File: src/rtl/add_seq_multiword.sv
// add_seq_multiword: splits a wide addition into LSW-first word passes through a registered adder,
// chaining each pass's carry-out into the next pass.
module add_seq_multiword #(
    parameter int W      = 16,
    parameter int NWORDS = 4,
    parameter int LAT    = 2
) (
    input  logic                  clk,
    input  logic                  rst,
    input  logic                  start,
    input  logic [W*NWORDS-1:0]   a,
    input  logic [W*NWORDS-1:0]   b,
    input  logic                  cin,
    output logic                  busy,
    output logic                  done,
    output logic [W*NWORDS-1:0]   result,
    output logic                  cout,
    output logic [W-1:0]          add_in1,
    output logic [W-1:0]          add_in2,
    output logic                  add_cin,
    input  logic [W-1:0]          add_sum,
    input  logic                  add_cout
);
    localparam int IW = NWORDS > 1 ? $clog2(NWORDS) : 1;
    localparam int CW = $clog2(LAT + 1);

    typedef enum logic [1:0] {IDLE, ISSUE, WAIT, DONE} state_t;

    state_t              state, next;
    logic [W*NWORDS-1:0] a_r, b_r;
    logic [IW-1:0]       idx;
    logic [CW-1:0]       cnt;
    logic                last_beat, last_word;

    assign last_beat = state == WAIT && cnt == CW'(LAT - 1);
    assign last_word = idx == IW'(NWORDS - 1);

    always_ff @(posedge clk or posedge rst) begin
        if (rst) state <= IDLE;
        else     state <= next;
    end

    always_comb begin
        next = state;
        case (state)
            IDLE:    next = start ? ISSUE : IDLE;
            ISSUE:   next = WAIT;
            WAIT:    next = last_beat ? (last_word ? DONE : ISSUE) : WAIT;
            default: next = IDLE;
        endcase
    end

    always_comb begin
        busy = state == ISSUE || state == WAIT;
        done = state == DONE;
    end

    // Operand registers shift down one word per pass, so word 0 always feeds the adder.
    always_ff @(posedge clk or posedge rst) begin
        if (rst) begin
            a_r     <= '0;
            b_r     <= '0;
            idx     <= '0;
            cnt     <= '0;
            result  <= '0;
            cout    <= 1'b0;
            add_in1 <= '0;
            add_in2 <= '0;
            add_cin <= 1'b0;
        end else if (state == IDLE && start) begin
            a_r     <= a >> W;
            b_r     <= b >> W;
            add_in1 <= a[W-1:0];
            add_in2 <= b[W-1:0];
            add_cin <= cin;
            idx     <= '0;
            result  <= '0;
            cout    <= 1'b0;
        end else if (state == ISSUE) begin
            cnt <= '0;
        end else if (state == WAIT) begin
            cnt <= cnt + CW'(1);
            if (last_beat) begin
                result[int'(idx)*W +: W] <= add_sum;
                if (last_word) begin
                    cout <= add_cout;
                end else begin
                    idx     <= idx + IW'(1);
                    add_in1 <= a_r[W-1:0];
                    add_in2 <= b_r[W-1:0];
                    add_cin <= add_cout;
                    a_r     <= a_r >> W;
                    b_r     <= b_r >> W;
                end
            end
        end
    end
endmodule
File: config.mk
export PLATFORM = ihp-sg13g2
export DESIGN_NAME = add_seq_multiword
export DESIGN_NICKNAME = d
export VERILOG_FILES = /design/src/rtl/add_seq_multiword.sv
export SDC_FILE = /design/constraint.sdc
export NUM_CORES = 1
export LEC_CHECK = 0
export ABC_CLOCK_PERIOD_IN_PS = 6350
export BUFFER_PORTS_ARGS = -buffer_cell sg13g2_buf_2
export CAP_MARGIN = 15
export CORE_MARGIN = 24
export CORE_UTILIZATION = 42
export CTS_CLUSTER_SIZE = 5
export DETAILED_ROUTE_END_ITERATION = 8
export PLACE_DENSITY = 0.66
export SYNTH_ARGS = -nofsm -noshare
export SYNTH_HDL_FRONTEND = slang
export SYNTH_SLANG_ARGS = --single-unit
File: constraint.sdc
create_clock -name clk -period 6.35 [get_ports clk]
set_input_delay 0.635 -clock clk [delete_from_list [all_inputs] [get_ports clk]]
set_output_delay 0.635 -clock clk [all_outputs]
set_load 0.02 [all_outputs]
==> results of run 1 <==
## power breakdown
group	internal (mW)	total, mW	switching [mW]
Clock	0.752	1.14	0.389
Combinational	0.379	0.988	0.608
Sequential	2.36	2.53	0.167
Total	3.49	4.66	1.16
## cells in the mapped netlist, drive strengths merged
| cell | count | area, µm² |
|---|---|---|
| nand4 | 1 | 10.9 |
| buf | 82 | 904 |
| nor2b | 3 | 27.2 |
| nand2b | 13 | 123 |
| nand2 | 216 | 1570 |
| dfrbpq | 200 | 9800 |
| nor2 | 4 | 29.0 |
| a22oi | 95 | 1030 |
| o21ai | 82 | 744 |
| and2 | 3 | 27.2 |
| nand3b | 1 | 12.7 |
| nor4 | 4 | 76.2 |
| inv | 133 | 724 |
| nor3 | 1 | 9.07 |
| nand3 | 44 | 399 |
| a21oi | 116 | 1050 |
## flip-flops by register name, summed over array words and instances, names as in the netlist
name / flops
result: 64
b_r: 48
a_r: 48
idx: 2
cout: 1
add_cin: 1
add_in2: 16
cnt: 2
add_in1: 16
state: 2
## cell type report
| type | instances | area share, % |
|---|---|---|
| clock buffer | 49 | 7.37 |
| clock inverter | 8 | 0.213 |
| inverter | 133 | 3.55 |
| multi-input combinational | 583 | 25.0 |
| sequential | 200 | 48.0 |
| timing repair buffer | 383 | 15.8 |
## metal layers
metal,GRT usage [%],vias to the layer above
Metal3,14.9,62
Metal5,0,-
Metal4,0.0635,2
Metal2,19.2,3589
Metal1,-,4166
## cells by family after synthesis
family / Yosys count / synth area share [%]
and+or+nand+nor: 290 / 13.8
buffers and inverters: 215 / 9.84
DFF: 200 / 59.3
AOI/OAI and AO/OA: 293 / 17.1
## critical path: cells and delay by family
kind | cells | cell delay (ns)
buffers and inverters | 8 | 1.58
## worst paths after layout
path	start	to	slack [ns]
max	rst	add_in1[10]	4.34
min	result[18]	result[18]	0.29
max reg2reg	cnt[1]	add_in2[11]	4.45
min reg2reg	result[18]	result[18]	0.29
max in group clk	cnt[1]	add_in2[11]	4.45
min in group asynchronous	rst	result[47]	0.65
## per-stage QoR
| step | area, µm² | util, % | setup WS (ns) | hold slack, ns | instances |
|---|---|---|---|---|---|
| 5_1_grt | 20400 | 53.4 | 4.23 | 0.298 | 1356 |
| 6_report | 20400 | 53.4 | 4.34 | 0.285 | 1356 |
| 2_1_floorplan | 16500 | - | 2.12 | 0.267 | 998 |
| 3_3_place_gp | 18900 | 49.4 | 4.00 | 0.275 | 1299 |
| 3_5_place_dp | 18900 | 49.4 | 3.92 | 0.279 | 1299 |
| 4_1_cts | 20400 | 53.4 | 4.33 | 0.289 | 1356 |
==> results.md, run 1 <==
- Status: finished, violations left
- Failing checks: fanout limit
- Area Overhead vs Synth: 23.4%
- CTS Buf Count: 49
- Cell Rows: 51
- Ports: 249
- GRT Total Usage: 8.46%
- CP arrival: 2.20 ns
- Placer Congestion: 0.596
- CTS H-Tree Depth: 5
- Skew-Pair Late Insertion Delay: 0.38 ns
- R2R cell count: 8
- Share of layout cells above drive strength 1: 22.2%
- Tap Cells: 0
- Clock Skew: 0.00889 ns
- Vias in the first global route: 8490
- WS Path Type: input port to async pin
- Routed WL: 39.3 mm
- Commonest non-fill, non-tap cell in the layout: buf_2
- Via/cell ratio: 5.77
- Fillers: 2170
- Critical path's largest stage delay: 0.25 ns
- Synthesized area: 16500 µm²
- Hold Path Depth: 2
- Max-fanout violation count: 1
- Flops & latches, synth: 200
- Total power: 4.66 mW
- Syn_nets: 1147
- Initial Utilization: 43.3%
- # Post-CTS Setup Buffers: 0
- Worst setup SP type: input port
- ANT nets after route: 0
- Final setup viols: 0
- Max Buffers Root-to-Sink: 3
- Total gr overflow: 0
- Crit-path slowest cell: buf_1
- Most frequent cells in the layout: buf_2, nand2_1, dfrbpq_1
- Largest net degree at the start of global routing: 17
- I/O Buffers: 248
- Sequential-to-total area share from yosys stat: 59.3%
- Synth unique cells: 21
- First-pass GRT wire length: 59.4 mm
- Post-CTS sizing: 0
- Worst hold path class: flop to flop
- Highest routed layer: Metal5
- Hold Fails Final Rpt: 0
- Wire length on Metal2: 19.6 mm
- DP HPWL: 31.5 mm
- Worst-path cell chain: buf_2 -> inv_1 -> buf_1 -> buf_1 -> buf_1 -> buf_1 -> buf_1 -> buf_1
- CP required: 6.54 ns
- Clock sinks: 200
- Multi-input gate area: 5110 µm²
- Register area: 9800 µm²
- Metal3 WL: 19.3 mm
- DRC viols: 0
- Die width: 246 µm
- Metal4 WL: 340 µm
- Maximum VDD drop: 5860 µV
- Final Max Slew Viols: 0
- Hold Buf Count CTS: 0
- First-pass DRT Iterations: 5
- Root buffer cell: buf_8
- CP max FO: 8
- CTS clk-pin slew, worst paths: 0.03 ns
- Leakage: 1240 nW
- # diodes: 0
- RSZ-0062 raised after global routing: false
- Yosys warning total: 1
- Period utilisation layout: 31.6%
- First DRT Iteration DRCs: 432
- Worst Setup End Kind: async pin
- Slew HR: 78.6%
- TritonCTS clock tree: done
- Drt wl/cell: 28.9 µm
- Setup TNS: 0 ns
- Crit path top cell by count: buf_1
- Antenna violations before repair: 0
- FMAX: 498 MHz
- Die ar.: 60700 µm²
- Core area: 38200 µm²
- Crit path time final: 2.01 ns
- PwrDens: 228 nW/µm²
- # nets final: 1499
- Slew @ Worst Pin: 0.537 ns
- Mean Syn Cell Area: 16.6 µm²
- Maximum capacitance violations: 0
- Die Y-Extent: 246 µm
- DR vias: 7819
- Cells after Synth: 998
Note: power is estimated with default switching activity, not from simulation.
==> run 2, diff against run 1 <==
--- a/config.mk
+++ b/config.mk
@@ -5,7 +5,7 @@
 export SDC_FILE = /design/constraint.sdc
 export NUM_CORES = 1
 export LEC_CHECK = 0
-export ABC_CLOCK_PERIOD_IN_PS = 6350
+export ABC_CLOCK_PERIOD_IN_PS = 2050
 export BUFFER_PORTS_ARGS = -buffer_cell sg13g2_buf_2
 export CAP_MARGIN = 15
 export CORE_MARGIN = 24
==> constraint.sdc (replaced) <==
create_clock -name clk -period 2.05 [get_ports clk]
set_input_delay 0.205 -clock clk [delete_from_list [all_inputs] [get_ports clk]]
set_output_delay 0.205 -clock clk [all_outputs]
set_load 0.02 [all_outputs]
==> results.md, run 2 (synthesis gave the netlist of run 1 again) <==
- Biggest regs: result x64, a_r x48, b_r x48
- Switching part of the total: 25.1% (+0.11 points)
- Root buffer cell: buf_8
- Slew HR: 82.5% (+3.9 points)
- R2R Path Start: state[0]
- Worst Hold Endpoint: a_r[31]
- Core area: 38200 µm² (unchanged)
- Area Overhead vs Synth: 31.2%
- CTS clk-pin slew, worst paths: 0.03 ns (about the same)
- Drt wl/cell: 28.5 µm (-1.4%)
- Cell-internal power: 10.9 mW (+210%)
- Combinational share of power: 22.0% (+0.8 points)
- Post-CTS sizing: 0 (unchanged)
- Cell Rows: 51 (unchanged)
- Antenna violations before repair: 0 (unchanged)
- Wire length on Metal2: 20.0 mm (+2.3%)
- I/O Buffers: 248 (unchanged)
- Die Y-Extent: 246 µm (unchanged)
- Clock share of power: 24.2% (-0.3 points)
- Period utilisation layout: 76.3%
- Critical path's largest stage delay: 0.25 ns (about the same)
- Worst Setup End Kind: flop
- Maximum capacitance violations: 0 (unchanged)
- First DRT Iteration DRCs: 438 (+1.4%)
- Tap Cells: 0 (unchanged)
- CTS Buf Count: 49 (unchanged)
- Final setup viols: 0 (unchanged)
- Die ar.: 60700 µm² (unchanged)
- Largest net degree at the start of global routing: 17 (unchanged)
- GRT Total Usage: 8.69% (+0.23 points)
- Share of layout cells above drive strength 1: 21.6% (-0.56 points)
- Maximum VDD drop: 12600 µV (+110%)
- Crit path max-delay family: buffers and inverters
- TritonCTS clock tree: done
- Slew @ Worst Pin: 0.439 ns (-0.0973 ns)
- Final Max Slew Viols: 0 (unchanged)
- R2R Path End: result[60]
- Leakage: 1190 nW (-3.6%)
- FMAX: 639 MHz
- DRC viols: 0 (unchanged)
- Max reg flops: 64 (unchanged)
- Crit path time final: 1.56 ns
- Crit path top cell by count: buf_1
- CP arrival: 1.81 ns (-0.39 ns)
- Setup TNS: 0 ns (unchanged)
- Max Buffers Root-to-Sink: 3 (unchanged)
- DP HPWL: 31.7 mm (+0.48%)
- First-pass DRT Iterations: 5 (unchanged)
- Non-filler instance count after layout: 1437 (+6.0%)
- Clock Skew: 0.00597 ns (-0.00292 ns)
- Status: finished, violations left
- Hold Path Depth: 3 (+1)
- Clock sinks: 200 (unchanged)
- Metal3 WL: 20.2 mm (+4.2%)
- Switch Pwr: 3.66 mW (+210%)
- Worst-path cell chain: nand2b_2 -> buf_1 -> nor4_1 -> buf_1 -> buf_1 -> buf_1 -> nand2_1 -> o21ai_1
- Failing checks: fanout limit
- Vias in the first global route: 8806 (+3.7%)
- CP required: 2.30 ns (-4.24 ns)
- # nets final: 1580 (+5.4%)
- Die width: 246 µm (unchanged)
- Sequential share of power: 53.8% (-0.5 points)
- Worst hold path class: input port to flop
- Total gr overflow: 0 (unchanged)
- CTS H-Tree Depth: 5 (unchanged)
- Skew-Pair Late Insertion Delay: 0.37 ns (about the same)
- CP max FO: 8 (unchanged)
- ANT nets after route: 0 (unchanged)
- Via/cell ratio: 5.83 (+1.1%)
- Biggest register: result
- Hold Fails Final Rpt: 0 (unchanged)
- RSZ-0062 raised after global routing: false
- DR vias: 8381 (+7.2%)
- Min-delay src: a[47]
- Most frequent cells in the layout: buf_2, nand2_1, dfrbpq_1
- Placed cell count: 1311 (+0.92%)
- Ports: 249 (unchanged)
- Max-fanout violation count: 1 (unchanged)
- Worst setup SP type: flop
- Commonest non-fill, non-tap cell in the layout: buf_2
- FF-to-FF setup slack: 0.49 ns (-3.96 ns)
- Metal4 WL: 823 µm (+140%)
- R2R cell count: 8 (unchanged)
- First-pass GRT wire length: 61.2 mm (+2.9%)
- Critical path buffers and inverters: 4 (-4)
- Fillers: 2049 (-5.6%)
- Initial Utilization: 43.3% (unchanged)
- WS Path Type: flop to flop
- Routed WL: 41.0 mm (+4.5%)
- Placer Congestion: 0.588 (-1.3%)
- # diodes: 0 (unchanged)
- Crit-path slowest cell: nor4_1
- PwrDens: 673 nW/µm² (+190%)
-- run 2: layout make-up --
cell class | count | area [µm²] | share of cell area, %
multi-input combinational | 583 | 5110 | 23.6
sequential | 200 | 9800 | 45.2
clock inverter | 8 | 43.5 | 0.201
timing repair buffer | 464 | 4510 | 20.8
clock buffer | 49 | 1500 | 6.93
inverter | 133 | 729 | 3.36
-- run 2: metal layers --
metal	track usage [%]	share of wire, %
Metal2	19.9	49
Metal5	0	0.032
Metal3	15.3	49
Metal4	0	2.0
-- run 2: timing repair --
action,in CTS,in global routing
hold buffers,68,1
hold endpoints to repair,68,1
setup endpoints to repair,0,0
setup buffers,0,0
-- run 2: worst max path at each step --
stage / startpoint / end / slack [ns] / cells after the start
final: state[0] / result[60] / 0.49 / 8
after detailed placement: state[0] / result[60] / 0.53 / 8
after global placement: state[0] / result[59] / 0.57 / 8
after CTS: state[0] / result[60] / 0.53 / 8
after floorplan: rst / a_r[0] / 0.76 / 1
after global routing: state[0] / result[2] / 0.38 / 7
-- run 2: worst reg2reg max path, delay by kind of cell, from the launching register on --
family	cells	stage delay (ns)
flip-flops	1	0.22
AO/OA/AOI/OAI	1	0.04
buffers and inverters	4	0.71
AND/OR/NAND/NOR	3	0.46
-- run 2: power by group through the flow --
stage	sequential [mW]	combinational, mW	clock [mW]
floorplan	8.01	1.85	0
global placement	7.88	3.04	0
detailed placement	7.89	3.09	0
CTS	7.85	3.20	3.55
global route	7.96	3.58	3.72
finish	7.85	3.22	3.52
-- run 2: stage by stage --
stage / power [mW] / utilization, % / worst slack (ns) / hold slack (ns) / instance area [µm²]
final: 14.6 / 56.8 / 0.486 / 0.0186 / 21700
after global routing: 15.3 / 56.8 / 0.382 / 0.000271 / 21700
after CTS: 14.6 / 56.7 / 0.534 / 0.0000338 / 21700
after detailed placement: 11.0 / 49.8 / 0.530 / 0.283 / 19000
after global placement: 10.9 / 49.8 / 0.575 / 0.278 / 19000
after floorplan: 9.86 / - / 0.760 / 0.267 / 16500
==> run 3, diff against run 2 <==
--- a/config.mk
+++ b/config.mk
@@ -5,14 +5,14 @@
 export SDC_FILE = /design/constraint.sdc
 export NUM_CORES = 1
 export LEC_CHECK = 0
-export ABC_CLOCK_PERIOD_IN_PS = 2050
+export ABC_AREA = 1
+export ABC_CLOCK_PERIOD_IN_PS = 1540
 export BUFFER_PORTS_ARGS = -buffer_cell sg13g2_buf_2
 export CAP_MARGIN = 15
 export CORE_MARGIN = 24
 export CORE_UTILIZATION = 42
 export CTS_CLUSTER_SIZE = 5
 export DETAILED_ROUTE_END_ITERATION = 8
-export PLACE_DENSITY = 0.66
 export SYNTH_ARGS = -nofsm -noshare
 export SYNTH_HDL_FRONTEND = slang
 export SYNTH_SLANG_ARGS = --single-unit
==> constraint.sdc (replaced) <==
create_clock -name clk -period 1.54 [get_ports clk]
set_input_delay 0.154 -clock clk [delete_from_list [all_inputs] [get_ports clk]]
set_output_delay 0.154 -clock clk [all_outputs]
set_load 0.02 [all_outputs]
==> results.md, run 3 <==
- CTS H-Tree Depth: 5 (unchanged)
- Largest net degree at the start of global routing: 17 (unchanged)
- Metal4 WL: 479 µm (-42%)
- CTS clk-pin slew, worst paths: 0.03 ns (about the same)
- GRT Total Usage: 8.91% (+0.22 points)
- WS Path Type: flop to flop
- Final Max Slew Viols: 0 (unchanged)
- Switch Pwr: 5.54 mW (+51%)
- Top FF cell, synth: dfrbpq_1
- Via/cell ratio: 5.57 (-4.4%)
- Max reg flops: 64 (unchanged)
- Mux cell area share after synthesis: 0% (unchanged)
- Worst setup SP type: flop
- Die Y-Extent: 260 µm (+5.6%)
- Hold Path Depth: 5 (+2)
- DRC viols: 0 (unchanged)
- Mean Syn Cell Area: 15.3 µm² (-7.5%)
- Count leader, synth: nand2_1
- List of most frequent post-synthesis cells: nand2_1, nand3_1, dfrbpq_1, nand2_2, buf_2
- Highest routed layer: Metal4
- Area Overhead vs Synth: 24.4%
- Min-delay src: b[0]
- Worst Setup End Kind: flop
- Cells after Synth: 1235 (+24%)
- Cell Rows: 55 (+7.8%)
- Slew HR: 90.4% (+8.0 points)
- Largest family of logic cells by synthesized area: simple AND/OR/NAND/NOR gates
- Maximum VDD drop: 40000 µV (+220%)
- Flops & latches, synth: 200 (unchanged)
- Initial Utilization: 42.9% (-0.37 points)
- Drt wl/cell: 27.5 µm (-3.7%)
- Synth top area share: 51.8% (-7.5 points)
- First-pass DRT Iterations: 4 (-1)
- Xor/xnor share of the synthesized area: 0% (unchanged)
- Wire length on Metal2: 22.7 mm (+13%)
- Worst Hold Endpoint: add_in2[0]
- Sequential share of power: 49.8% (-4.0 points)
- Most frequent cells in the layout: nand2_1, nand3_1, buf_2
- Simple-Gate Fraction of Synth Area: 39.4% (+26 points)
- Hold Fails Final Rpt: 0 (unchanged)
- First-pass GRT wire length: 70.4 mm (+15%)
- Final setup viols: 0 (unchanged)
- Skew-Pair Late Insertion Delay: 0.37 ns (about the same)
- CP max FO: 8 (unchanged)
- Syn_nets: 1384 (+21%)
- FF-to-FF setup slack: 0.17 ns (-0.31 ns)
- R2R Path Start: state[0]
- CTS Buf Count: 49 (unchanged)
- Crit path time final: 1.37 ns (-0.197 ns)
- Crit-path slowest cell: dfrbpq_1
- Synth unique cells: 22 (+4.8%)
- CP arrival: 1.62 ns (-0.19 ns)
- Complex-gate fraction of the synthesized area: 0.192% (-17 points)
- Total power: 20.1 mW (+38%)
- Combinational share of power: 26.7% (+4.7 points)
- DR vias: 9419 (+12%)
- Cell-internal power: 14.6 mW (+33%)
- Leakage: 1430 nW (+20%)
- R2R cell count: 8 (unchanged)
- I/O Buffers: 248 (unchanged)
- Switching part of the total: 27.5% (+2.4 points)
- Clock share of power: 23.5% (-0.7 points)
- Routed WL: 46.4 mm (+13%)
- ANT nets after route: 0 (unchanged)
- FMAX: 731 MHz (+14%)
- Setup TNS: 0 ns (unchanged)
- Max Buffers Root-to-Sink: 3 (unchanged)
- Ports: 249 (unchanged)
- Max-fanout violation count: 1 (unchanged)
- Hold_ws: 0.0339 ns (+0.0153 ns)
- Die ar.: 67700 µm² (+12%)
- Vias in the first global route: 10200 (+16%)
- Sequential-to-total area share from yosys stat: 51.8% (-7.5 points)
- Synthesized area: 18900 µm² (+14%)
- Share of layout cells above drive strength 1: 22.8% (+1.1 points)
- Post-Place Setup Slack: 0.114 ns (-0.416 ns)
- Core area: 44100 µm² (+15%)
- Critical path's largest stage delay: 0.22 ns (-0.03 ns)
- Yosys warning total: 1 (unchanged)
- Period utilisation layout: 88.8% (+13 points)
- Slew @ Worst Pin: 0.240 ns (-0.200 ns)
- Status: finished, violations left
- Metal3 WL: 23.3 mm (+16%)
- Top cells by area, synth: dfrbpq_1, nand2_1, nand3_1, nand2_2, buf_8
- TritonCTS clock tree: done
- Worst-path cell chain: nor2_2 -> nand2_2 -> nand2_2 -> buf_4 -> buf_1 -> buf_1 -> nand2_1 -> nand2_1
- # nets final: 1833 (+16%)
- Biggest register: result
- Tap Cells: 0 (unchanged)
- Final setup margin: 0.173 ns (-0.313 ns)
- Worst hold path class: input port to flop
- Total gr overflow: 0 (unchanged)
- Commonest non-fill, non-tap cell in the layout: nand2_1
- DP HPWL: 37.2 mm (+17%)
- Clock sinks: 200 (unchanged)
- Biggest regs: result x64, a_r x48, b_r x48
- Antenna violations before repair: 0 (unchanged)
- RSZ-0062 raised after global routing: false
- Die width: 260 µm (+5.6%)
- CP required: 1.79 ns (-0.51 ns)
- Clock Skew: 0.00531 ns (-0.000658 ns)
- # diodes: 0 (unchanged)
- Root buffer cell: buf_8
- R2R Path End: b_r[13]
- PwrDens: 855 nW/µm² (+27%)
- Failing checks: fanout limit
- First DRT Iteration DRCs: 401 (-8.4%)
- Area leader, netlist: dfrbpq_1
- Maximum capacitance violations: 0 (unchanged)
- Placer Congestion: 0.593 (+0.73%)
-- run 3: layer usage --
metal / track usage, % / vias to the layer above
Metal5: 0 / -
Metal4: 0 / 0
Metal3: 15.9 / 91
Metal2: 20.0 / 4269
Metal1: - / 5059
-- run 3: worst max path at each step --
stage	slack, ns	cells after the start	startpoint	endpoint
after floorplan	0.30	1	rst	a_r[0]
after global placement	0.24	8	state[1]	a_r[41]
after detailed placement	0.11	8	state[0]	b_r[0]
after CTS	0.11	9	state[1]	b_r[0]
after global routing	0.004	9	state[1]	b_r[1]
final	0.17	8	state[0]	b_r[13]
-- run 3: final cells by class --
class	instances	area [µm²]
multi-input combinational	920	7490
timing repair buffer	498	4570
fill	2566	20600
clock buffer	49	1500
inverter	15	138
clock inverter	8	43.5
sequential	200	9800
-- run 3: kinds of logic (layout without fill, tap and decap cells) --
group,count (synthesis),count (layout)
buffers and inverters,115,570
AO/OA/AOI/OAI,4,4
flip-flops,200,200
AND/OR/NAND/NOR,916,916
-- run 3: stage by stage --
stage               std cells  cell area [µm²]  utilization (%)
floorplan                1235            18900                -
global placement         1591            21300             48.3
detailed placement       1592            21300             48.3
global route             1690            23500             53.4
finish                   1690            23500             53.4
CTS                      1690            23500             53.4
-- run 3: critical path: cells and delay by family (launching register included) --
family | cells | cell delay (ns)
flops | 1 | 0.22
simple gates | 5 | 0.52
buf+inv | 3 | 0.50
-- run 3: what timing repair did --
item,4_1_cts,5_1_grt
gates resized for setup,0,1
hold buffers,41,0
setup endpoints to repair,0,2
setup buffers,0,0
endpoints found under the hold margin,41,0
-- run 3: power by group through the flow --
| stage | Clock [mW] | Sequential, mW | Combinational [mW] |
|---|---|---|---|
| 2_1_floorplan | 0 | 10.3 | 3.71 |
| 3_3_place_gp | 0 | 10.0 | 5.24 |
| 3_5_place_dp | 0 | 10.1 | 5.31 |
| 4_1_cts | 4.78 | 10.0 | 5.40 |
| 5_1_grt | 5.00 | 10.1 | 6.08 |
| 6_report | 4.73 | 10.0 | 5.38 |
